`src/rtl/uart_rx_fifo.sv`:
```
// uart_rx_fifo: 8N1 UART receiver feeding a first-word-fall-through byte FIFO
module uart_rx_fifo #(
    parameter int FREQ_HZ    = 12562500,
    parameter int BAUDS      = 115200,
    parameter int FIFO_DEPTH = 4
) (
    input  logic       clk,
    input  logic       reset_n_i,
    input  logic       rx_i,
    output logic [7:0] data_o,
    output logic       valid_o,
    input  logic       ready_i,
    output logic       frame_err_o,
    output logic       overrun_o,
    output logic       busy_o
);
    localparam int CLKS_PER_BIT = FREQ_HZ / BAUDS;
    localparam int HALF_BIT     = CLKS_PER_BIT / 2;
    localparam int CW           = $clog2(CLKS_PER_BIT);
    localparam int AW           = $clog2(FIFO_DEPTH);
    localparam logic [CW-1:0] HALF_LAST = CW'(HALF_BIT - 1);
    localparam logic [CW-1:0] BIT_LAST  = CW'(CLKS_PER_BIT - 1);

    typedef enum logic [2:0] {IDLE, START, DATA, STOP, BRK} state_t;

    state_t        state, state_n;
    logic [CW-1:0] cnt, cnt_n;
    logic [2:0]    idx, idx_n;
    logic [7:0]    sh, sh_n;
    logic          rx_m, rx_s, push, ferr_n;
    logic [7:0]    mem [FIFO_DEPTH];
    logic [AW:0]   wr_ptr, rd_ptr;
    logic          full, pop, wr_en;

    assign pop     = valid_o && ready_i;
    assign full    = (wr_ptr[AW] != rd_ptr[AW]) && (wr_ptr[AW-1:0] == rd_ptr[AW-1:0]);
    assign wr_en   = push && (!full || pop);
    assign valid_o = wr_ptr != rd_ptr;
    assign data_o  = mem[rd_ptr[AW-1:0]];

    // two-flop synchroniser for the asynchronous serial line, idling high
    always_ff @(posedge clk or negedge reset_n_i)
        if (!reset_n_i) {rx_m, rx_s} <= 2'b11;
        else {rx_m, rx_s} <= {rx_i, rx_m};

    // receiver state register; busy and frame error are registered with the state
    always_ff @(posedge clk or negedge reset_n_i)
        if (!reset_n_i) begin
            state       <= IDLE;
            cnt         <= '0;
            idx         <= '0;
            sh          <= '0;
            busy_o      <= 1'b0;
            frame_err_o <= 1'b0;
        end else begin
            state       <= state_n;
            cnt         <= cnt_n;
            idx         <= idx_n;
            sh          <= sh_n;
            busy_o      <= state_n != IDLE;
            frame_err_o <= ferr_n;
        end

    // next-state: start is confirmed mid-bit, then every bit is sampled one bit period later
    always_comb begin
        state_n = state;
        cnt_n   = cnt + 1'b1;
        idx_n   = idx;
        sh_n    = sh;
        push    = 1'b0;
        ferr_n  = 1'b0;
        case (state)
            IDLE: begin
                cnt_n = '0;
                if (!rx_s) state_n = START;
            end
            START: if (cnt == HALF_LAST) begin
                cnt_n   = '0;
                idx_n   = '0;
                state_n = rx_s ? IDLE : DATA;
            end
            DATA: if (cnt == BIT_LAST) begin
                cnt_n = '0;
                sh_n  = {rx_s, sh[7:1]};
                idx_n = idx + 3'd1;
                if (idx == 3'd7) state_n = STOP;
            end
            STOP: if (cnt == BIT_LAST) begin
                cnt_n   = '0;
                push    = rx_s;
                ferr_n  = !rx_s;
                state_n = rx_s ? IDLE : BRK;
            end
            BRK: begin
                cnt_n = '0;
                if (rx_s) state_n = IDLE;
            end
            default: state_n = IDLE;
        endcase
    end

    // FIFO storage and pointers; a push into a full FIFO only survives if a pop frees a slot
    always_ff @(posedge clk or negedge reset_n_i)
        if (!reset_n_i) begin
            for (int i = 0; i < FIFO_DEPTH; i++) mem[i] <= '0;
            wr_ptr    <= '0;
            rd_ptr    <= '0;
            overrun_o <= 1'b0;
        end else begin
            if (wr_en) begin
                mem[wr_ptr[AW-1:0]] <= sh;
                wr_ptr              <= wr_ptr + 1'b1;
            end
            if (pop) rd_ptr <= rd_ptr + 1'b1;
            overrun_o <= push && full && !pop;
        end
endmodule

```
`config.mk`:
```
export PLATFORM = ihp-sg13g2
export DESIGN_NAME = uart_rx_fifo
export DESIGN_NICKNAME = d
export VERILOG_FILES = /design/src/rtl/uart_rx_fifo.sv
export SDC_FILE = /design/constraint.sdc
export NUM_CORES = 1
export LEC_CHECK = 0
export BUFFER_PORTS_ARGS = -buffer_cell sg13g2_buf_2
export CORE_AREA = 18 18 147 99
export CTS_BUF_LIST = sg13g2_buf_4 sg13g2_buf_8
export CTS_CLUSTER_SIZE = 8
export DETAILED_ROUTE_END_ITERATION = 10
export DIE_AREA = 0 0 165 117
export HOLD_SLACK_MARGIN = 0.12
export PLACE_DENSITY = 0.8
export SETUP_SLACK_MARGIN = 0.15
export SYNTH_ARGS = -nofsm -noshare
export SYNTH_HDL_FRONTEND = slang
export SYNTH_SLANG_ARGS = --single-unit
```
`constraint.sdc`:
```
create_clock -name clk -period 1.5 [get_ports clk]
set_input_delay 0.15 -clock clk [delete_from_list [all_inputs] [get_ports clk]]
set_output_delay 0.15 -clock clk [all_outputs]
set_load 0.01 [all_outputs]
```
### After elaboration in Yosys (flattened, before gate mapping)

Cells that the tools add are included.

* reductions and logical operators: 17
* equality and inequality tests: 12
* multiplexer cells: 25
* add/subtract/negate cells: 4
* magnitude comparators: 3
* bitwise gates (word level): 2

Operators with widths (count)
* 32-bit bitwise mux: 1
* 3-bit two-way mux: 9
* 8-bit two-way mux: 3
* 7-bit case mux with 3 select lines: 1
* 8-bit binary-select mux with 2-bit select: 1
* 8-bit demux with 2-bit select: 1
* 3-bit case mux with 5 select lines: 1
* 7-bit two-way mux: 2
* 3-bit by 1-bit adder with 3-bit output (second input constant): 3
* 7-bit by 1-bit adder with 7-bit output (second input constant): 1
* 7-bit by 6-bit equality test with 1-bit output (second input constant): 1
* 7-bit equality test (second input constant): 1
* 3-bit by 2-bit equality test with 1-bit output (second input constant): 2
* 3-bit equality test (second input constant): 2
* 3-bit >= comparator (second input constant): 2
* 1-bit logical AND: 6
* 2-bit inverter with 3-bit output: 2
* 3-bit case mux with 2 select lines: 1
* 1-bit two-way mux: 4
* 2-bit != test (second input constant): 2
* 2-bit OR reduction: 2
* 3-bit by 1-bit equality test with 1-bit output (second input constant): 1
* 1-bit logical NOT: 3
* 3-bit logical NOT: 1
* 10 further kinds: 10

* input port bits: 4
* logic and storage cells: 78
* output and inout port bits: 12
* register bits after elaboration: 64

### Depth between registers and ports, before layout

Gate-level depths: netlist of run 1.

* depth in word-level cells: 6
* depth in mapped cells: 6
* mapped depth without buffers: 4

### Least setup slack after synthesis of run 1

OpenSTA, ideal clock, no wires.

* kind: register to register
* from: register cnt[1]
* to: register mem[16] (netlist bit)
* arrival: 1210 ps
* path buffers: 1
* stages on the path, launching flop included: 6
* library setup time: 122 ps
* setup slack: 168 ps
* required time: 1378 ps
* cells stage by stage: dfrbpq_1 nand2b_2 or4_1 buf_4 nor4_2 mux2_1

* longest elaborated chain between the ends: 4

Ends and longest elaborated chain
* start: declaration: RTL line 27 `logic [CW-1:0] cnt, cnt_n;`
* start signal: assignment: RTL line 57 `cnt <= cnt_n;`
* 7-bit equality test: RTL line 88 `STOP: if (cnt == BIT_LAST) begin`
* 1-bit two-way mux: RTL line 88
* 1-bit two-way mux: RTL line 72 `case (state)`
* 1-bit logical AND: RTL line 37 `assign wr_en = push && (!full || pop);`
* end signal: indexed assignment: RTL line 111 `mem[wr_ptr[AW-1:0]] <= sh;`
* end: declaration: RTL line 31 `logic [7:0] mem [FIFO_DEPTH];`

Every way passes these cells.
A chain may end at the register's enable or synchronous reset.

### Final worst setup path of run 1

* from: register cnt[4]
* to: register mem[23] (netlist bit)

The elaborated chain is that of the path after synthesis.

==> results of run 1 <==
-- power by group --
| part | internal, µW | switching, µW | total (µW) |
|---|---|---|---|
| registers | 2440 | 89.8 | 2530 |
| logic | 373 | 219 | 592 |
| clock network | 803 | 461 | 1260 |
-- cells in the mapped netlist (6+ instances only) --
| cell | count |
|---|---|
| sg13g2_or4_1 | 7 |
| sg13g2_dfrbpq_1 | 64 |
| sg13g2_nor2_1 | 8 |
| sg13g2_mux4_1 | 8 |
| sg13g2_xnor2_1 | 9 |
| sg13g2_nand2_1 | 6 |
| sg13g2_mux2_1 | 40 |
| sg13g2_nand3_1 | 11 |
| sg13g2_buf_1 | 6 |
| sg13g2_nand2b_1 | 6 |
-- per-stage QoR --
step	worst slack [ns]	std cells	power [µW]	hold WS [ns]
3_5_place_dp	0.0810	260	3110	0.188
5_1_grt	0.144	284	4520	0.204
2_1_floorplan	0.168	226	2990	0.184
6_report	0.217	284	4380	0.196
3_3_place_gp	0.157	260	3090	0.186
4_1_cts	0.179	282	4380	0.196
-- worst paths after layout --
| kind | startpoint | end | slack, ns |
|---|---|---|---|
| max | cnt[4] | mem[23] | 0.22 |
| min | rx_m | rx_s | 0.20 |
| max reg2reg | cnt[4] | mem[23] | 0.22 |
| min reg2reg | rx_m | rx_s | 0.20 |
| max in group asynchronous | reset_n_i | cnt[3] | 0.63 |
| min in group asynchronous | reset_n_i | wr_ptr[1] | 0.41 |
-- layout make-up --
| cell class | instances | area, µm² |
|---|---|---|
| fillers | 492 | 4030 |
| flip-flops and latches | 64 | 3140 |
| multi-input cells | 148 | 2140 |
| repair buffers | 51 | 484 |
| clock buffers | 17 | 392 |
| inverters | 4 | 21.8 |
-- routing by layer --
metal	up-vias	part of all wire
Metal1	1003	-
Metal2	876	0.49
Metal3	20	0.50
Metal4	0	0.0099
Metal5	-	0
-- state kept, by name (all words and copies together) (netlist names) --
register / cells
state: 3
overrun_o: 1
wr_ptr: 3
frame_err_o: 1
mem: 32
rx_s: 1
rd_ptr: 3
sh: 8
rx_m: 1
cnt: 7
busy_o: 1
idx: 3
-- repair_timing --
item,4_1_cts,5_1_grt
pin swaps,1,1
resized for setup,4,7
hold endpoints to repair,8,0
hold buffers,3,0
setup endpoints to repair,26,29
setup buffers,2,2
-- worst max-delay path, cell delays in order (launching register included) --
cell	delay, ns
sg13g2_dfrbpq_1	0.20
sg13g2_nand2b_1	0.11
sg13g2_or4_1	0.21
sg13g2_buf_4	0.10
sg13g2_nor4_2	0.19
sg13g2_buf_4	0.17
sg13g2_mux2_1	0.17
-- cells by family after synthesis --
group | count (synthesis)
mux | 48
compound gates | 14
xor+xnor | 14
flops | 64
buf+inv | 14
simple gates | 72
==> impl.org, run 1 <==
** Run status
- Run status :: complete, but fails checks
- Violated checks :: fanout limit

** Synthesis
- Complex-gate fraction of the synthesized area :: 0.0278
- Fraction of synthesized cell area taken by the top area cell type :: 0.580
- Ranked by total cell area, the synthesized netlist is headed by sg13g2_dfrbpq_1 (58%), sg13g2_mux2_1 (13%), sg13g2_mux4_1 (5.6%).
- The most used flip-flop cell after synthesis is sg13g2_dfrbpq_1.
- Measured against the total synthesized area, the mux share comes to 0.191.
- For this run, the number of Yosys warnings is 1.
- Counting every instance in the synthesized netlist gives approximately 230.
- Of the total synthesized cell area, the portion taken by XOR and XNOR cells is 0.0376.
- The average instance in the mapped netlist occupies roughly 24 µm².
- The synthesized design spends more area on one cell type than any other, namely sg13g2_dfrbpq_1.
- After synthesis the netlist holds a flip-flop and latch count of 64.
- Dominant combinational cell family by area after synthesis :: multiplexers
- Cell variety after synth :: 34
- When the netlist entered floorplanning its net count stood at 230.
- Simple logic cell fraction of the synthesized area :: 0.140
- For this run, the register share of the synthesized area comes to 0.580.
- Summed instance area of the synthesized netlist :: between 5000 and 6000 µm²

** Min path
- The tightest min-delay check is of the reg2reg type.
- Counting instances, the worst hold path has a depth of 0.

** Timing
- Dividing the final minimum period by the clock period gives 0.855.
- For the finished layout, the period the worst path requires is 1.28 ns.
- Setup repair after global routing left no endpoint under its margin.
- Setup violations remaining at the end of the flow were counted as 0.
- The total count of hold-check failures in the final report was 0.
- Across the routed clock network, the largest skew measured is 0.00271 ns.
- At the pin with the least slew margin, the transition time is around 0.26 ns.
- Sum Neg Setup Slack :: 0 ns
- The final count of pins violating max slew is 0.
- Number of max-fanout violations in the final report :: 1
- Headroom to the max-slew limit :: 0.896
- Max Freq :: ~800 MHz

** Global routing
- The number of antenna violations at the first check in global routing came to 0.
- GRT Metal3 Usage :: 0.111
- Metal4 global-route usage :: 0
- Entering global routing, the biggest net connects 17 pins.
- The total overflow left after global routing is 0.
- Number of global-route vias before repair :: 2021
- For this run, global-route usage on Metal2 was measured as 0.144.
- After global routing, the most crowded layer is Metal2.
- Wire length of the first global-routing pass :: approximately 13000 µm
- Overall track demand over capacity in global routing :: 0.0631

** Placed design
- Summing all placed instances gives a cell area of 5660 µm².
- Routability-driven placement finished with a final weighted congestion of around 0.46.
- IO buf count :: 15
- Summed over all nets, the half-perimeter wirelength after detailed placement is 5970 µm.

** Power
- Max VDD drop :: roughly 4300 µV
- Power spread over the standard cell area amounts to between 700 and 800 nW/µm².
- Cell leakage power :: between 0.2 and 0.3 µW

** Drt
- In the routed layout, each cell is associated on average with a via count of ~6.7.
- Metal2 Wirelength :: 4180 µm
- Detailed routing placed a total of between 80 and 90 µm of wire on Metal4.
- The first TritonRoute pass finished after 4 iterations.
- Final ANT Viol Nets :: 0
- In the routed design, unresolved DRC markers number 0.
- Dividing the detail-routed wire length by the instance count gives between 20 and 30 µm.
- DR vias :: between 1500 and 2000
- Detailed routing placed a total of ~4200 µm of wire on Metal3.
- The routed design has between 8000 and 9000 µm of wire.
- Violation count after the first detailed-routing iteration :: between 100 and 150

** Die
- Die height :: 117 µm
- Across the placement rows, the number of tap cells is 0.
- Overall die area :: roughly 19000 µm²
- Die width :: 165 µm
- Starting utilization of the core area :: 0.529
- 16 I/O pins were placed.
- The core region is between 10000 and 15000 µm².
- Std cell rows :: 21

** Cells and area
- Post-layout util :: 0.605
- 0 antenna diodes ended up in the layout.
- Commonest non-fill, non-tap cells in the layout :: sg13g2_dfrbpq_1 (63), sg13g2_mux2_1 (40), sg13g2_buf_2 (22), sg13g2_buf_1 (22), sg13g2_buf_8 (18)
- In the final layout, the share of cells above drive strength 1 is 0.176.
- The final layout contains 290 nets.
- The area growth from synthesis to layout is 14.3%.
- The library cell used most frequently in the layout, excluding fill and tap cells, is sg13g2_dfrbpq_1.
- Final Instance Area :: approximately 6200 µm²

** Clock network
- Number of buffers inserted during clock tree synthesis :: 17
- CTS built an H-tree with a depth of 4.
- Bufs on Longest Clock Path :: 2
- Clock transition at the registers of the reported paths :: ~0.030 ns
- Clock tree from TritonCTS :: built
- Clock tree synthesis found a total of 64 sinks.
- Clock insertion delay at the later pin of the skew report :: about 0.33 ns
- CTS root buf :: sg13g2_buf_4

** Critical path
- STA classifies the critical path endpoint as a register.
- Data required time of the worst path :: roughly 1.7 ns
- Count of cells along the worst register-to-register path :: 6
- Nature of the critical path startpoint :: register
- In this run the worst path has a maximum fanout of 7.
- Arrival time at the worst endpoint :: about 1.5 ns
- The critical path is of the reg2reg type.

** Flow run
- Max-cap violations in this run came to 0.
Power figures use the tool's default switching activity.
==> run 2, diff against run 1 <==
--- a/config.mk
+++ b/config.mk
@@ -6,5 +6,4 @@
 export NUM_CORES = 1
 export LEC_CHECK = 0
-export BUFFER_PORTS_ARGS = -buffer_cell sg13g2_buf_2
 export CORE_AREA = 18 18 147 99
 export CTS_BUF_LIST = sg13g2_buf_4 sg13g2_buf_8
@@ -12,6 +11,7 @@
 export DETAILED_ROUTE_END_ITERATION = 10
 export DIE_AREA = 0 0 165 117
+export DONT_BUFFER_PORTS = 1
 export HOLD_SLACK_MARGIN = 0.12
-export PLACE_DENSITY = 0.8
+export PLACE_DENSITY = 0.78
 export SETUP_SLACK_MARGIN = 0.15
 export SYNTH_ARGS = -nofsm -noshare
==> constraint.sdc (replaced) <==
create_clock -name clk -period 1.5 [get_ports clk]
set_input_delay 0.15 -clock clk [delete_from_list [all_inputs] [get_ports clk]]
set_output_delay 0.15 -clock clk [all_outputs]
set_load 0.02 [all_outputs]
==> run 2 against run 1 <==
The run still ends with fanout limit unresolved; worst hold slack about the same; sequential share of layout area increased by 1.3 points; sequential power about the same; cell count fell by 8.5%; combinational power grew 0.8%; setup slack gained 0.013 ns; global-route usage fell by 0.26 points; routed wire length down 6.7%; clock-buffer cell count stayed put; power fell by 0.56%; largest power group unchanged.
==> impl.org, run 2 (synthesis gave the netlist of run 1 again) <==
** Run status
- Run status: complete, but fails checks (unchanged).
- Violated checks :: fanout limit (unchanged)

** Cells and area
- Diodes inserted :: 0 (unchanged)
- Biggest regs :: mem: 32 flops, sh: 8 flops, cnt: 7 flops (unchanged)
- The number of fillers in the final layout was 484 (was 492).
- The register containing the most flip-flops in the final layout is mem (unchanged).
- The non-filler instance count after layout came to 260 (was 284).
- NumNets Final :: 266 (was 290)
- Commonest non-fill, non-tap cells in the layout: sg13g2_dfrbpq_1 (64), sg13g2_mux2_1 (40), sg13g2_buf_8 (17), sg13g2_buf_1 (13), sg13g2_nand3_1 (11) (was sg13g2_dfrbpq_1 (63), sg13g2_mux2_1 (40), sg13g2_buf_2 (22), sg13g2_buf_1 (22), sg13g2_buf_8 (18)).
- Leading cell type in the layout, fill and taps excluded :: sg13g2_dfrbpq_1 (unchanged)
- The fraction of layout cells with a size suffix above 1 is 0.135 (was 0.176).
- The number of flip-flops in the largest register came to 32 (unchanged).
- Signed area change from the synthesized netlist to the final layout :: 11.4% (was 14.3%)

** Drt
- The routed via count came to 1855 (was 1899).
- Violation count after the first detailed-routing iteration :: 91 (was 115)
- The wire length per cell after detailed routing came to 30.4 µm (was 29.9 µm).
- The post-detailed-routing wire length came to 7920 µm (was 8480 µm).
- DR WL Metal4 :: 142 µm (was 84 µm)
- Metal2 Wirelength :: 3800 µm (was 4180 µm)
- Routed length on Metal3 :: 3970 µm (was 4210 µm)
- The ratio of routed vias to standard cells was 7.13 (was 6.69).
- The number of remaining DRC errors is 0 (unchanged).
- The number of search-and-repair iterations in the first detailed-routing pass came to 5 (was 4).
- Final ANT Viol Nets :: 0 (unchanged)

** Critical path
- The worst-path cell with the longest stage delay was sg13g2_or4_1 (unchanged).
- Worst Setup Path Type :: reg2reg (unchanged)
- Critical path fanouts, max :: 8 (was 7)
- Nature of the critical path startpoint :: register (unchanged)
- Buffering stage count on the worst path with inverters included :: 1 (was 2)
- The capturing element type of the critical path was a register (unchanged).
- CP peak stage delay :: 0.24 ns (was 0.21 ns)
- The cell family with the largest share of critical-path delay was simple AND/OR/NAND/NOR gates (unchanged).
- The required arrival time at the worst endpoint came to 1.71 ns (about the same).
- Critical path cell sequence :: nand2b_1, or4_1, nor3_2, buf_2, mux2_1 (was nand2b_1, or4_1, buf_4, nor4_2, buf_4, mux2_1)
- Arrival time at the worst endpoint :: 1.48 ns (was 1.50 ns)

** Timing
- Minimum clock period :: 1.27 ns (was 1.28 ns)
- Max Freq :: 788 MHz (was 779 MHz)
- WHS :: 0.196 ns (about the same)
- Actual slew at the worst max-slew pin :: 0.269 ns (was 0.260 ns)
- The fraction of the cycle the final worst path needs came to 0.847 (was 0.855).
- Sum Neg Setup Slack :: 0 ns (unchanged)
- Unrepaired setup endpoints after global routing :: yes (was no)
- The worst clock skew came to 0.00550 ns (was 0.00271 ns).
- The final count of pins violating max slew was 0 (unchanged).
- The number of setup violations in the final report was 0 (unchanged).
- Headroom to the max-slew limit :: 0.893 (was 0.896)
- The number of max-fanout violations in the final report is 2 (was 1).
- Final hold viol count :: 0 (unchanged)

** Power
- Clock network fraction of total power :: 0.286 (was 0.288)
- The worst voltage drop across the vdd grid came to 3940 µV (was 4350 µV).
- Flop pwr share :: 0.577 (about the same)
- The internal power came to 3610 µW (about the same).
- Cell leakage power :: 0.305 µW (was 0.292 µW)
- The portion of total power attributed to combinational logic is 0.137 (was 0.135).
- The net switching component of the power is 748 µW (was 770 µW).
- The switching power share of the total is 0.172 (was 0.176).
- Power per unit of standard cell area :: 724 nW/µm² (was 709 nW/µm²)

** Die
- Overall die area :: 19300 µm² (unchanged)
- Placeable core region :: 10200 µm² (unchanged)
- Number of top-level design ports :: 16 (unchanged)
- The chip width is 165 µm (unchanged).
- Tapcells inserted :: 0 (unchanged)
- The die boundary height came to 117 µm (unchanged).
- Starting utilization of the core area :: 0.529 (unchanged)
- The total number of placement rows came to 21 (unchanged).

** Clock network
- The buffer type at the clock tree root is sg13g2_buf_4 (unchanged).
- The clock slew seen by the registers of the worst setup and hold paths came to 0.03 ns (about the same).
- Bufs on Longest Clock Path :: 2 (unchanged)
- The clock tree from TritonCTS was built (unchanged).
- Number of buffers inserted during clock tree synthesis :: 17 (unchanged)
- The clock latency on the worst-skew pair was 0.33 ns (about the same).
- Number of clock sinks :: 64 (unchanged)
- The maximum level of the CTS H-tree is 4 (unchanged).

** Placed design
- The number of cells after detailed placement was 233 (was 260).
- Placer Congestion :: 0.453 (was 0.461)
- IO buf count :: 0 (was 15)
- Detailed Place HPWL :: 5270 µm (was 5970 µm)

** Global routing
- The wire length of the first global-routing pass was 12800 µm (was 13400 µm).
- Congestion Overflow GR :: 0 (unchanged)
- Number of global-route vias before repair :: 2067 (was 2021)
- Overall track demand over capacity in global routing :: 0.0605 (was 0.0631)
- The number of antenna violations at the first check in global routing came to 0 (unchanged).
- The largest net degree at the start of global routing came to 65 (was 17).

** Min path
- Worst min path class :: reg2reg (unchanged)

** Flow run
- Max Cap Violations :: 0 (unchanged)
[run 2: through the flow]
step / instance area [µm²] / utilization / setup WS [ns] / total power (µW)
after floorplan: 5410 / - / 0.168 / 2990
after global placement: 5430 / 0.532 / 0.139 / 3060
after detailed placement: 5430 / 0.532 / 0.123 / 3070
after CTS: 5860 / 0.574 / 0.154 / 4320
after global routing: 6020 / 0.590 / 0.124 / 4510
final: 6020 / 0.590 / 0.230 / 4360
[run 2: power groups by stage]
stage               Sequential [µW]  Clock, µW  Combinational, µW
CTS                            2510       1270                544
detailed placement             2530          0                534
global placement               2530          0                527
finish                         2510       1250                597
floorplan                      2500          0                489
global route                   2530       1350                636
[run 2: final cells by class]
type | instances | area [µm²] | area share
clock buffers | 17 | 392 | 0.0651
inverters | 4 | 21.8 | 0.00362
multi-input cells | 148 | 2150 | 0.357
flip-flops and latches | 64 | 3140 | 0.521
repair buffers | 27 | 323 | 0.0536
[run 2: worst paths after layout]
| kind | start | endpoint | slack [ns] | cells past startpoint |
|---|---|---|---|---|
| worst max-delay path | state[2] | mem[28] | 0.23 | 5 |
| worst min-delay path | rx_m | rx_s | 0.20 | 0 |
| worst max register to register | state[2] | mem[28] | 0.23 | 5 |
| worst min register to register | rx_m | rx_s | 0.20 | 0 |
| max in group asynchronous | reset_n_i | mem[27] | 0.93 | 2 |
| min in group asynchronous | reset_n_i | rd_ptr[1] | 0.52 | 2 |
[run 2: repair_timing]
action / in CTS / in global routing
setup buffers: 0 / 5
hold endpoints to repair: 68 / 65
pin swaps: 0 / 2
hold buffers: 2 / 3
endpoints found under the setup margin: 18 / 35
gates resized for setup: 4 / 8
[run 2: metal layers]
metal	global-route usage	share of wire	vias to the layer above
Metal3	0.113	0.50	35
Metal1	-	-	954
Metal4	0	0.018	0
Metal2	0.130	0.48	866
Metal5	0	0	-
==> run 3, diff against run 2 <==
ABC_AREA = 1   (was unset)
CORE_AREA = 18 18 152 102   (was 18 18 147 99)
DIE_AREA = 0 0 170 120   (was 0 0 165 117)
clock period = 1.2 ns   (was 1.5 ns; I/O delays follow)
==> run 3 against run 2 <==
First-iteration DRC count up 74%; largest power group unchanged; clock power up 26%; cell count up 61%; critical path type is now reg2out; critical path depth up 1; combinational power down 30%; largest cell class unchanged; the run ends with hold timing, fanout limit unresolved; sequential power up 24%; sequential share of layout area down 7.8 points.
==> impl.org, run 3 <==
** Drt
- Final ANT Viol Nets :: 0 (unchanged)
- DRC violations left :: 0 (unchanged)
- Per-cell via count in the routed design :: 6.38 (was 7.13)
- Wire length per cell after detailed routing :: 27.3 µm (was 30.4 µm)
- Number of optimization iterations in the first detailed-route pass :: 4 (was 5)
- DR vias :: 2675 (was 1855)
- Violation count after the first detailed-routing iteration :: 158 (was 91)
- Final wirelength :: 11500 µm (was 7920 µm)

** Global routing
- The via count of the first global-routing pass is 2746 (was 2067).
- Wire length of the first global-routing pass :: 17400 µm (was 12800 µm)
- Busiest layer in global routing :: Metal2 (unchanged)
- Congestion Overflow GR :: 0 (unchanged)
- Maximum number of pins on one net before global-route repair :: 65 (unchanged)
- Overall track demand over capacity in global routing :: 0.0775 (was 0.0605)
- The Metal2 layer usage reported by global route came to 0.172 (was 0.130).
- GRT Metal3 Usage :: 0.141 (was 0.113)
- The Metal4 usage in global routing was 0.000917 (was 0).
- The number of antenna violations at the first check in global routing is 0 (unchanged).

** Critical path
- Endpoint type of the worst setup path :: output port (was register)
- Worst Setup SP :: rd_ptr[0] (was state[2])
- Critical path cell sequence: buf_8, nor2_2, buf_8, a22oi_1, o21ai_1, buf_8 (was nand2b_1, or4_1, nor3_2, buf_2, mux2_1).
- The worst-path cell with the longest stage delay was sg13g2_dfrbpq_2 (was sg13g2_or4_1).
- Arrival time at the worst endpoint :: 1.07 ns (was 1.48 ns)
- The nature of the critical path startpoint was a register (unchanged).
- Count of cells along the worst register-to-register path :: 8 (was 5)
- Critical path fanouts, max :: 8 (unchanged)
- Setup slack of the most critical reg-to-reg path :: 0.07 ns (was 0.23 ns)
- Data required time of the worst path :: 1.08 ns (was 1.71 ns)
- Critical Path Most Common Cell :: sg13g2_buf_8
- Worst Setup Path Type :: reg2out (was reg2reg)
- Launching point of the worst reg2reg path :: rd_ptr[0] (was state[2])
- The capture point of the worst reg-to-reg path was mem[6] (was mem[28]).
- The number of buffer and inverter instances along the worst setup path came to 3 (was 1).
- CP peak stage delay :: 0.19 ns (was 0.24 ns)
- Crit-path leading delay family :: buffers and inverters (was simple AND/OR/NAND/NOR gates)

** Synthesis
- Summed instance area of the synthesized netlist :: 5810 µm² (was 5410 µm²)
- The proportion of synthesized chip area in sequential cells is 0.539 (was 0.580).
- The most used flip-flop cell after synthesis is sg13g2_dfrbpq_1 (unchanged).
- Cell type with the highest aggregate area in the netlist :: sg13g2_dfrbpq_1 (unchanged)
- Number of cells produced by synthesis :: 352 (was 226)
- Number of nets produced by synthesis :: 356 (was 230)
- The count of different cell masters after synthesis was 24 (was 34).
- Per-instance average area after synthesis :: 16.5 µm² (was 23.9 µm²)
- The synthesized flop and latch total is 64 (unchanged).
- Yosys warnings :: 1 (unchanged)
- Top cells by count, synth :: sg13g2_nand2_1 (79), sg13g2_dfrbpq_1 (64), sg13g2_nand4_1 (33) (was sg13g2_dfrbpq_1 (64), sg13g2_mux2_1 (40), sg13g2_nand3_1 (11))
- Biggest area contributors in the synthesized netlist :: sg13g2_dfrbpq_1 (54%), sg13g2_nand2_1 (9.9%), sg13g2_nand4_1 (6.2%) (was sg13g2_dfrbpq_1 (58%), sg13g2_mux2_1 (13%), sg13g2_mux4_1 (5.6%))
- The most common cell in the netlist was sg13g2_nand2_1 (was sg13g2_dfrbpq_1).
- Fraction of synthesized cell area taken by the top area cell type :: 0.539 (was 0.580)

** Cells and area
- Biggest regs :: mem: 32 flops, sh: 8 flops, cnt: 7 flops (unchanged)
- Number of fill cells in the layout :: 486 (was 484)
- Commonest non-fill, non-tap cells in the layout: sg13g2_dfrbpq_1 (57), sg13g2_nand2_1 (53), sg13g2_nand2_2 (43), sg13g2_buf_8 (40), sg13g2_nand4_1 (33) (was sg13g2_dfrbpq_1 (64), sg13g2_mux2_1 (40), sg13g2_buf_8 (17), sg13g2_buf_1 (13), sg13g2_nand3_1 (11)).
- The antenna diode count came to 0 (unchanged).
- Fraction of layout cells with a size suffix above 1 :: 0.308 (was 0.135)
- Number of flip-flops in the largest register :: 32 (unchanged)
- The register containing the most flip-flops in the final layout is mem (unchanged).
- Leading cell type in the layout, fill and taps excluded :: sg13g2_dfrbpq_1 (unchanged)
- Signed area change from the synthesized netlist to the final layout :: 22.3% (was 11.4%)
- NumNets Final :: 425 (was 266)

** Timing
- Count of pins over their slew limit :: 0 (unchanged)
- Max Freq :: about 840 MHz
- Final setup violation count :: 0 (unchanged)
- The worst clock skew came to 0.00464 ns (was 0.00550 ns).
- Number of max-fanout violations in the final report :: 1 (was 2)
- Headroom to the max-slew limit :: 0.887 (was 0.893)
- The final worst setup slack is 0.00722 ns (was 0.230 ns).
- Unrepaired setup endpoints after global routing: yes (unchanged).
- The clock period could shrink to 1.19 ns.
- The worst-margin pin slew is 0.283 ns (was 0.269 ns).
- The total count of hold-check failures in the final report was 64 (was 0).
- WHS :: -0.111 ns (was 0.196 ns)
- Final clock period utilization by the worst path :: 0.994

** Power
- Overall power :: 5120 µW (was 4360 µW)
- The total leakage power is 0.275 µW (was 0.305 µW).
- Max VDD drop :: 9560 µV (was 3940 µV)
- Power per unit of standard cell area :: 720 nW/µm² (was 724 nW/µm²)

** Clock network
- Clock insertion delay at the later pin of the skew report :: 0.33 ns (about the same)
- Clock tree from TritonCTS :: built (unchanged)
- Number of clock sinks :: 64 (unchanged)
- H-tree Lvls :: 4 (unchanged)
- The hold buffer count at cts was 2 (unchanged).
- The buffer type at the clock tree root is sg13g2_buf_4 (unchanged).
- The clock slew seen by the registers of the worst setup and hold paths came to 0.03 ns (about the same).
- The clock buffer count from CTS is 17 (unchanged).
- Bufs on Longest Clock Path :: 2 (unchanged)

** Placed design
- The half-perimeter wire length of the detailed placement result came to 7300 µm (was 5270 µm).
- The worst setup slack after placement is -0.00782 ns (was 0.123 ns).
- Placer Congestion :: 0.468 (was 0.453)
- IO buf count :: 0 (unchanged)

** Die
- Number of top-level design ports :: 16 (unchanged)
- Die width :: 170 µm (was 165 µm)
- Die height :: 120 µm (was 117 µm)
- Overall die area :: 20400 µm² (was 19300 µm²)
- The total number of placement rows came to 21 (unchanged).
- Starting utilization of the core area :: 0.549 (was 0.529)
- Tapcells inserted :: 0 (unchanged)
- The placeable core region is 10600 µm² (was 10200 µm²).

** Flow run
- Max Cap Violations :: 0 (unchanged)

** Run status
- Violated checks: hold timing, fanout limit (was fanout limit).
- Run status: complete, but fails checks (unchanged).

** Min path
- Worst min path class :: in2async (was reg2reg)
[run 3: cell types whose count changed after synthesis, sizes merged, moves of 6 or more]
| cell | change |
|---|---|
| a22oi | +6 |
| buf | +6 |
| nand2b | -7 |
| nand4 | +29 |
| nand2 | +90 |
| o21ai | +21 |
| nor2 | +27 |
| mux4 | -8 |
| or4 | -7 |
| inv | +18 |
| mux2 | -35 |
[run 3: power by group]
part           internal (µW)  switching [µW]  total [µW]
Clock                   1000             573        1580
Sequential              3050            72.4        3120
Combinational            170             247         417
Total                   4220             893        5120
[run 3: final cells by class]
class,count,area (µm²),area share
sequential,64,3150,0.443
inverter,22,145,0.0204
timing repair buffer,66,974,0.137
clock buffer,17,392,0.0551
multi-input combinational,250,2450,0.344
[run 3: stage by stage]
| stage | cells | setup TNS (ns) | utilization | area [µm²] |
|---|---|---|---|---|
| 2_1_floorplan | 352 | 0 | - | 5810 |
| 3_3_place_gp | 378 | 0 | 0.563 | 5970 |
| 3_5_place_dp | 378 | -0.0129 | 0.563 | 5970 |
| 4_1_cts | 405 | 0 | 0.629 | 6660 |
| 5_1_grt | 419 | -0.386 | 0.671 | 7110 |
| 6_report | 419 | 0 | 0.671 | 7110 |
[run 3: layer usage]
layer	vias up	wire length, µm
Metal5	-	0
Metal4	0	236
Metal3	59	5650
Metal2	1246	5570
Metal1	1370	-
[run 3: worst max-delay path by stage]
| stage | to | slack [ns] | cells after the start |
|---|---|---|---|
| final | data_o[7] | 0.007 | 6 |
| after global routing | data_o[7] | -0.06 | 6 |
| after CTS | data_o[7] | 0.002 | 6 |
| after detailed placement | mem[2] | -0.008 | 8 |
| after global placement | mem[26] | 0.05 | 8 |
| after floorplan | mem[18] | 0.19 | 9 |
[run 3: cells by family after synthesis]
| kind of cell | share of synthesized area |
|---|---|
| xor+xnor | 0.0325 |
| simple gates | 0.284 |
| compound gates | 0.0649 |
| flops | 0.539 |
| mux | 0.0156 |
| buf+inv | 0.0640 |
[run 3: what timing repair did]
item,4_1_cts,5_1_grt
setup buffers,8,14
resized for setup,49,57
hold endpoints to repair,68,64
pin swaps,16,18
endpoints found under the setup margin,54,62
